### src/rtl/wb_master_ctrl.sv
// Single-transfer Wishbone classic master: one fabric command in, one rsp_valid_o pulse out per bus cycle.
// Strobe is visible the cycle after accept; cmd_ready_o stays low while busy or while the slave still drives ack/err.
module wb_master_ctrl #(
    parameter int BUS_DATA_WIDTH = 32,
    parameter int BUS_ADDR_WIDTH = 8,
    parameter int TIMEOUT_CYCLES = 256
) (
    input  logic                        wb_clk_i,
    input  logic                        wb_rst_i,

    input  logic                        cmd_valid_i,
    output logic                        cmd_ready_o,
    input  logic                        cmd_we_i,
    input  logic [BUS_DATA_WIDTH/8-1:0] cmd_sel_i,
    input  logic [BUS_ADDR_WIDTH-1:0]   cmd_adr_i,
    input  logic [BUS_DATA_WIDTH-1:0]   cmd_dat_i,

    output logic                        rsp_valid_o,
    output logic [BUS_DATA_WIDTH-1:0]   rsp_dat_o,
    output logic                        rsp_err_o,
    output logic                        rsp_tout_o,
    output logic                        busy_o,

    output logic                        wbm_cyc_o,
    output logic                        wbm_stb_o,
    output logic                        wbm_we_o,
    output logic [BUS_DATA_WIDTH/8-1:0] wbm_sel_o,
    output logic [BUS_ADDR_WIDTH-1:0]   wbm_adr_o,
    output logic [BUS_DATA_WIDTH-1:0]   wbm_dat_o,
    input  logic [BUS_DATA_WIDTH-1:0]   wbm_dat_i,
    input  logic                        wbm_ack_i,
    input  logic                        wbm_err_i
);

    localparam int SEL_W = BUS_DATA_WIDTH / 8;

    localparam logic [1:0] ST_IDLE  = 2'd0;
    localparam logic [1:0] ST_BUS   = 2'd1;
    localparam logic [1:0] ST_DRAIN = 2'd2;

    localparam logic [15:0] TOUT_LAST = 16'(TIMEOUT_CYCLES - 1);

    logic [1:0]                r_state;
    logic [15:0]               r_tout_cnt;
    logic                      r_busy;

    logic                      r_cyc;
    logic                      r_stb;
    logic                      r_we;
    logic [SEL_W-1:0]          r_sel;
    logic [BUS_ADDR_WIDTH-1:0] r_adr;
    logic [BUS_DATA_WIDTH-1:0] r_dat;

    logic                      r_rsp_vld;
    logic [BUS_DATA_WIDTH-1:0] r_rsp_dat;
    logic                      r_rsp_err;
    logic                      r_rsp_tout;

    logic                      w_slave_resp;
    logic                      w_accept;
    logic                      w_tout_hit;
    logic                      w_rd_capture;

    assign w_slave_resp = wbm_ack_i | wbm_err_i;

    // Ready qualifies the registered IDLE state with the live ack/err so a lingering slave response blocks acceptance.
    assign cmd_ready_o  = (r_state == ST_IDLE) & ~w_slave_resp & ~wb_rst_i;
    assign w_accept     = cmd_valid_i & cmd_ready_o;
    assign w_tout_hit   = (r_tout_cnt == TOUT_LAST);
    assign w_rd_capture = wbm_ack_i & ~wbm_err_i & ~r_we;

    always_ff @(posedge wb_clk_i) begin
        if (wb_rst_i) begin
            r_state    <= ST_IDLE;
            r_tout_cnt <= 16'd0;
            r_busy     <= 1'b0;
            r_cyc      <= 1'b0;
            r_stb      <= 1'b0;
            r_we       <= 1'b0;
            r_sel      <= '0;
            r_adr      <= '0;
            r_dat      <= '0;
            r_rsp_vld  <= 1'b0;
            r_rsp_dat  <= '0;
            r_rsp_err  <= 1'b0;
            r_rsp_tout <= 1'b0;
        end else begin
            r_rsp_vld <= 1'b0;
            case (r_state)
                ST_IDLE: begin
                    if (w_accept) begin
                        r_we       <= cmd_we_i;
                        r_sel      <= cmd_sel_i;
                        r_adr      <= cmd_adr_i;
                        r_dat      <= cmd_dat_i;
                        r_cyc      <= 1'b1;
                        r_stb      <= 1'b1;
                        r_tout_cnt <= 16'd0;
                        r_busy     <= 1'b1;
                        r_state    <= ST_BUS;
                    end
                end
                ST_BUS: begin
                    if (w_slave_resp) begin
                        // err outranks ack; read data is only taken from a clean ack
                        r_cyc      <= 1'b0;
                        r_stb      <= 1'b0;
                        r_rsp_vld  <= 1'b1;
                        r_rsp_err  <= wbm_err_i;
                        r_rsp_tout <= 1'b0;
                        if (w_rd_capture) begin
                            r_rsp_dat <= wbm_dat_i;
                        end
                        r_state    <= ST_DRAIN;
                    end else if (w_tout_hit) begin
                        r_cyc      <= 1'b0;
                        r_stb      <= 1'b0;
                        r_rsp_vld  <= 1'b1;
                        r_rsp_err  <= 1'b1;
                        r_rsp_tout <= 1'b1;
                        r_state    <= ST_DRAIN;
                    end else begin
                        r_tout_cnt <= r_tout_cnt + 16'd1;
                    end
                end
                ST_DRAIN: begin
                    if (!w_slave_resp) begin
                        r_busy  <= 1'b0;
                        r_state <= ST_IDLE;
                    end
                end
                default: begin
                    r_cyc   <= 1'b0;
                    r_stb   <= 1'b0;
                    r_busy  <= 1'b0;
                    r_state <= ST_IDLE;
                end
            endcase
        end
    end

    assign wbm_cyc_o   = r_cyc;
    assign wbm_stb_o   = r_stb;
    assign wbm_we_o    = r_we;
    assign wbm_sel_o   = r_sel;
    assign wbm_adr_o   = r_adr;
    assign wbm_dat_o   = r_dat;

    assign rsp_valid_o = r_rsp_vld;
    assign rsp_dat_o   = r_rsp_dat;
    assign rsp_err_o   = r_rsp_err;
    assign rsp_tout_o  = r_rsp_tout;
    assign busy_o      = r_busy;

endmodule

### config.mk
export PLATFORM = asap7
export DESIGN_NAME = wb_master_ctrl
export DESIGN_NICKNAME = d
export VERILOG_FILES = /design/src/rtl/wb_master_ctrl.sv
export SDC_FILE = /design/constraint.sdc
export NUM_CORES = 1
export LEC_CHECK = 0
export BUFFER_PORTS_ARGS = -buffer_cell BUFx2_ASAP7_75t_R
export CAP_MARGIN = 40
export CORE_ASPECT_RATIO = 1.4
export CORE_MARGIN = 1
export CORE_UTILIZATION = 52
export CORNER = TC
export DETAILED_ROUTE_END_ITERATION = 8
export PLACE_DENSITY = 0.92
export SLEW_MARGIN = 40
export SYNTH_ARGS = -nofsm -noshare
export SYNTH_HDL_FRONTEND = slang
export SYNTH_SLANG_ARGS = --single-unit
### constraint.sdc
# times in ps, capacitances in fF
create_clock -name wb_clk_i -period 350 [get_ports wb_clk_i]
set_clock_uncertainty 15 [all_clocks]
set_input_delay 17.5 -clock wb_clk_i [delete_from_list [all_inputs] [get_ports wb_clk_i]]
set_output_delay 17.5 -clock wb_clk_i [all_outputs]
set_load 2 [all_outputs]
* Yosys cells after proc, flatten, opt, wreduce, memory -nomap -nowiden
Cells that the tools add are included.
** Operators by class
- Equal/unequal tests :: 8
- Bitwise operators :: 12
- Add/subtract/negate cells :: 1
- Reductions and logical operators :: 11
- Muxes and demuxes :: 20
** Operator list (count)
- $mux 16 :: 3
- $pmux 16 s2 :: 1
- $add 16x1->16 const B :: 1
- $eq 16x8->1 const B :: 1
- $reduce_and 3->1 :: 4
- $mux 1 :: 9
- $mux 2 :: 4
- $ne 2x2->1 const B :: 4
- $not 1->1 :: 6
- $pmux 1 s3 :: 2
- $pmux 2 s3 :: 1
- $and 1x1->1 :: 5
- $reduce_and 2->1 :: 2
- $reduce_and 4->1 :: 1
- $reduce_bool 2->1 :: 2
- $ne 3x3->1 const B :: 1
- $eq 2x1->1 const B :: 1
- $eq 2x2->1 const B :: 1
- $logic_not 2->1 :: 1
- $reduce_or 2->1 :: 1
- $or 1x1->1 :: 1
** Storage, ports and cells
- Flip-flop bits (word level) :: 100
- Output and inout bits :: 84

* Longest topological paths before layout
- Depth after elaboration :: 7
- Mapped depth :: 7

* Worst setup path before layout
OpenSTA, ideal clock, no wires.
- Kind :: register -> register
- Start point :: reg r_tout_cnt[2]
- End point :: reg r_tout_cnt[15]
- Library setup time :: 21.5 ps
- Period minus slack after synthesis :: 288.9 ps
- Data arrival time :: 252.5 ps
- Buffers on the path :: 1
- Slack :: 61.1 ps
- Cell stages (with the launch flop) :: 7
- Required time :: 313.5 ps
- Path through :: DFFHQNx1 -> OR5x1 -> BUFx6f -> OR4x1 -> OR3x1 -> OR3x1 -> AOI21x1
** Between the ends
- Longest elaborated chain between the ends :: 4
** Ends and longest elaborated chain
- from (decl) :: RTL line 44 : logic [15:0] r_tout_cnt;
- from (signal assigned) :: RTL line 123 : r_tout_cnt <= r_tout_cnt + 16'd1;
- $add 16x1->16 :: RTL line 123
- $mux 16 :: RTL line 115 : end else if (w_tout_hit) begin
- $mux 16 :: RTL line 104 : if (w_slave_resp) begin
- $pmux 16 s2 :: RTL line 89 : case (r_state)
Several ways; a longest one is shown, not always the timed one. The select of a mux whose other input is x is not followed.
A chain may end at the register's enable or synchronous reset.

* Worst setup path after layout
- Start point :: reg r_tout_cnt[0]
- End point :: reg r_tout_cnt[4]
Same word-level chain as after synthesis.

==> summary.md <==
The tools report the worst-case headroom to the max-slew limit as 0.721. For the distinct cell type count after synthesis, the log shows 28. Counting flops and latches in the post-synthesis netlist gives 100. The share of Yosys cell area claimed by the top area cell type works out to 0.463. STA classifies the critical path endpoint as a flip-flop.

The critical path goes through OR5x1 > NOR2x1 > AO21x2 > AO32x1 > AND4x1. Yosys attributes the largest share of cell area to DFFHQNx1_ASAP7_75t_R 46%, OA211x2_ASAP7_75t_R 15%, INVx1_ASAP7_75t_R 7.3%. The first detailed-routing pass ran for 4 iterations.

The total area inside the core boundary comes to 117 um^2. The standard cell with the maximum stage delay on the critical path is OR5x1_ASAP7_75t_R. For this block, the routed nets add up to 1790 um of wire. The run gives 100 as the clock sink count.

The synthesized instance count is 497. Compared with the post-synthesis result, the final layout area differs by 41.9%. The flow ran to the end, and the final reports show no timing, DRC or antenna violations. Latest clock arrival within the worst-skew pair: 65 ps.

The largest total area in the synthesized netlist belongs to DFFHQNx1_ASAP7_75t_R. Summing all placed instances gives a cell area of 75.8 um^2. The worst setup path category was reg2reg.

Counting along the longest clock path gives a buffer depth of 2. In the routed layout, each cell is associated on average with a via count of 6.71. Total global routing overflow: 0. The synthesized area per cell is 0.127 um^2. The overall fraction of global-route tracks in use was 0.127; the number of nets still failing antenna checks after routing was 0.

The tightest min-delay check is of the in2reg type. The tools report the endpoint arrival time on the critical path as 367 ps. For this run, the leading register cell type out of synthesis is DFFHQNx1_ASAP7_75t_R. The tools report the initial cell density of the core as 0.538.

Leaving out fill and tap cells, the most frequent cells in the layout are 319 x BUFx2_ASAP7_75t_R, 104 x INVx1_ASAP7_75t_R, 100 x DFFHQNx1_ASAP7_75t_R. Once routing completed, OpenROAD measured the worst setup slack at 24.8 ps. Max-cap violations in this run came to 0. The synthesized netlist occupies a cell area of 63.0 um^2. Summed over all cells, the static leakage comes to 93.9 nW. Global-route wire length before repair: 2790 um. The logs give 6028 for the number of vias in the routed layout and 0 for the post-route DRC violation count. The number of nets in the layout was 881; the post-CTS resize count was 0. Input and output buffers added on the ports amount to 165. The tools report the filler cell count as 475. The number of buffers added to fix hold violations after cts is 150, and the share of synthesized registers carrying an async set or reset is 0. In this run the core area contains 47 standard-cell rows. TritonCTS built the clock tree. The die boundary width came out at 11.3 um. Static timing analysis puts the maximum clock frequency at 3.08 GHz.

The repair_antennas step left the layout with diodes totalling 0. During I/O placement, the number of pins put on the boundary was 166. Synthesis produced a netlist with a net count of 579. The tools report the number of slew-limit violations in the final report as 0. The delay of the slowest cell on the worst path is 74 ps.

The logs give 3.08 mV for the maximum vdd drop and 1 for the Yosys warning count. Of all nets on the critical path, the largest fanout is 18. The final-layout setup total negative slack was 0 ps; the global placement routability congestion was 0.538. Setup repair after global routing left no endpoint under its margin.

The average wire per cell in the routed design came out at 1.99 um. In this run, the number of DRC markers left after iteration 0 of detailed routing was 193. Most common cell after layout, fill and taps aside: BUFx2_ASAP7_75t_R. The worst setup path is launched from a flip-flop. The power per cell area came out at 7160 nW/um^2. The TritonCTS buffer count is 9, and the part of the cycle the worst path needs is 0.929. The multi-input combinational cells in the finished layout cover a total of 26.3 um^2. The H-tree depth reported by CTS is 3, and the register cell area after layout is 29.2 um^2.

The share of cells above drive strength 1 came out at 0.611. The cell at the root of the clock tree is BUFx4_ASAP7_75t_R. The final design area excluding fillers is 89.4 um^2, and the final-report setup violation count is 0. The count of final hold-check violations is 0. The part of the Yosys area used for sequential elements is 0.463. For the pin with the worst max-slew slack, the measured transition is 89.3 ps.

The via count of the first global-routing pass came out at 5906. The tools report the pin count of the biggest net entering global routing as 96. The tools report the critical path data required time as 391 ps.

After clock tree synthesis, the clock-pin slew on the worst setup and hold paths is 31 ps. In this run the post-CTS setup repair buffer count came out at 0. Prior to clock tree synthesis, the placed netlist has a worst setup slack of 26.8 ps. The die covers 170 um^2. The core occupancy in the finished layout is 0.763. The post-detailed-placement half-perimeter wirelength was 1080 um.

The final critical-path required period was 325 ps; the die outline height was 15.0 um.
final timing paths:
| check | slack, ps | to | cells past startpoint | startpoint |
|---|---|---|---|---|
| worst max-delay path | 25 | r_tout_cnt[4] | 5 | r_tout_cnt[0] |
| worst min-delay path | 2 | wbm_dat_o[17] | 4 | cmd_dat_i[17] |
| worst min register to register | 45 | rsp_err_o | 1 | rsp_err_o |
| worst max register to register | 25 | r_tout_cnt[4] | 5 | r_tout_cnt[0] |
stage by stage:
stage / hold slack [ps] / instances / power, W
2_1_floorplan: 9.46 / 497 / 0.000396
3_3_place_gp: 29.4 / 729 / 0.000421
3_5_place_dp: 30.0 / 729 / 0.000422
4_1_cts: -10.2 / 895 / 0.000637
5_1_grt: 0.485 / 898 / 0.000654
6_report: 2.36 / 898 / 0.000640
worst max-delay path: cells and delay by family (launching register included):
kind            cells  cell delay, ps
flops               1              72
compound gates      2              94
simple gates        3             133
state kept, by name, summed over array words and instances (netlist names):
| register | cells |
|---|---|
| r_tout_cnt | 16 |
| wbm_sel_o | 4 |
| wbm_we_o | 1 |
| rsp_err_o | 1 |
| rsp_valid_o | 1 |
| rsp_dat_o | 32 |
| wbm_stb_o | 1 |
| rsp_tout_o | 1 |
| r_state | 2 |
| busy_o | 1 |
| wbm_dat_o | 32 |
| wbm_adr_o | 8 |
power breakdown:
part            total, W  switching (W)  leakage, nW  internal [W]
Sequential      0.000348     0.00000238         22.0      0.000346
Clock           0.000206       0.000117         2.39     0.0000891
Combinational  0.0000863      0.0000368         69.5     0.0000495
Total           0.000640       0.000156         93.9      0.000484
area by class of cell:
cell class | count | share of cell area
Clock buffer | 13 | 0.0176
Clock inverter | 3 | 0.00587
Inverter | 105 | 0.0515
Multi-Input combinational cell | 254 | 0.294
Sequential cell | 100 | 0.326
Tap cell | 94 | 0.0307
Timing Repair Buffer | 329 | 0.274
Yosys cell counts, types with 5 or more instances:
cell type	n
AO21x1_ASAP7_75t_R	36
OA21x2_ASAP7_75t_R	7
BUFx2_ASAP7_75t_R	33
AND3x1_ASAP7_75t_R	12
INVx1_ASAP7_75t_R	105
OR2x2_ASAP7_75t_R	47
AND4x1_ASAP7_75t_R	5
AO32x1_ASAP7_75t_R	13
OR3x1_ASAP7_75t_R	12
OA211x2_ASAP7_75t_R	81
NOR2x1_ASAP7_75t_R	6
AND2x2_ASAP7_75t_R	7
DFFHQNx1_ASAP7_75t_R	100
cells by family (layout without fill, tap and decap cells):
| logic type | Yosys count | count (layout) | synth area share |
|---|---|---|---|
| buffers and inverters | 143 | 450 | 0.120 |
| AO/OA/AOI/OAI | 151 | 151 | 0.266 |
| AND/OR/NAND/NOR | 103 | 103 | 0.151 |
| flip-flops | 100 | 100 | 0.463 |
routing by layer:
metal / global-route usage / routed length, um / vias up
M1: - / - / 2281
M2: 0.242 / 526 / 3114
M6: 0 / 0 / 0
M3: 0.279 / 927 / 513
M5: 0.0560 / 121 / 0
M4: 0.0375 / 215 / 120
M7: 0 / 0 / -
Power figures use the tool's default switching activity.
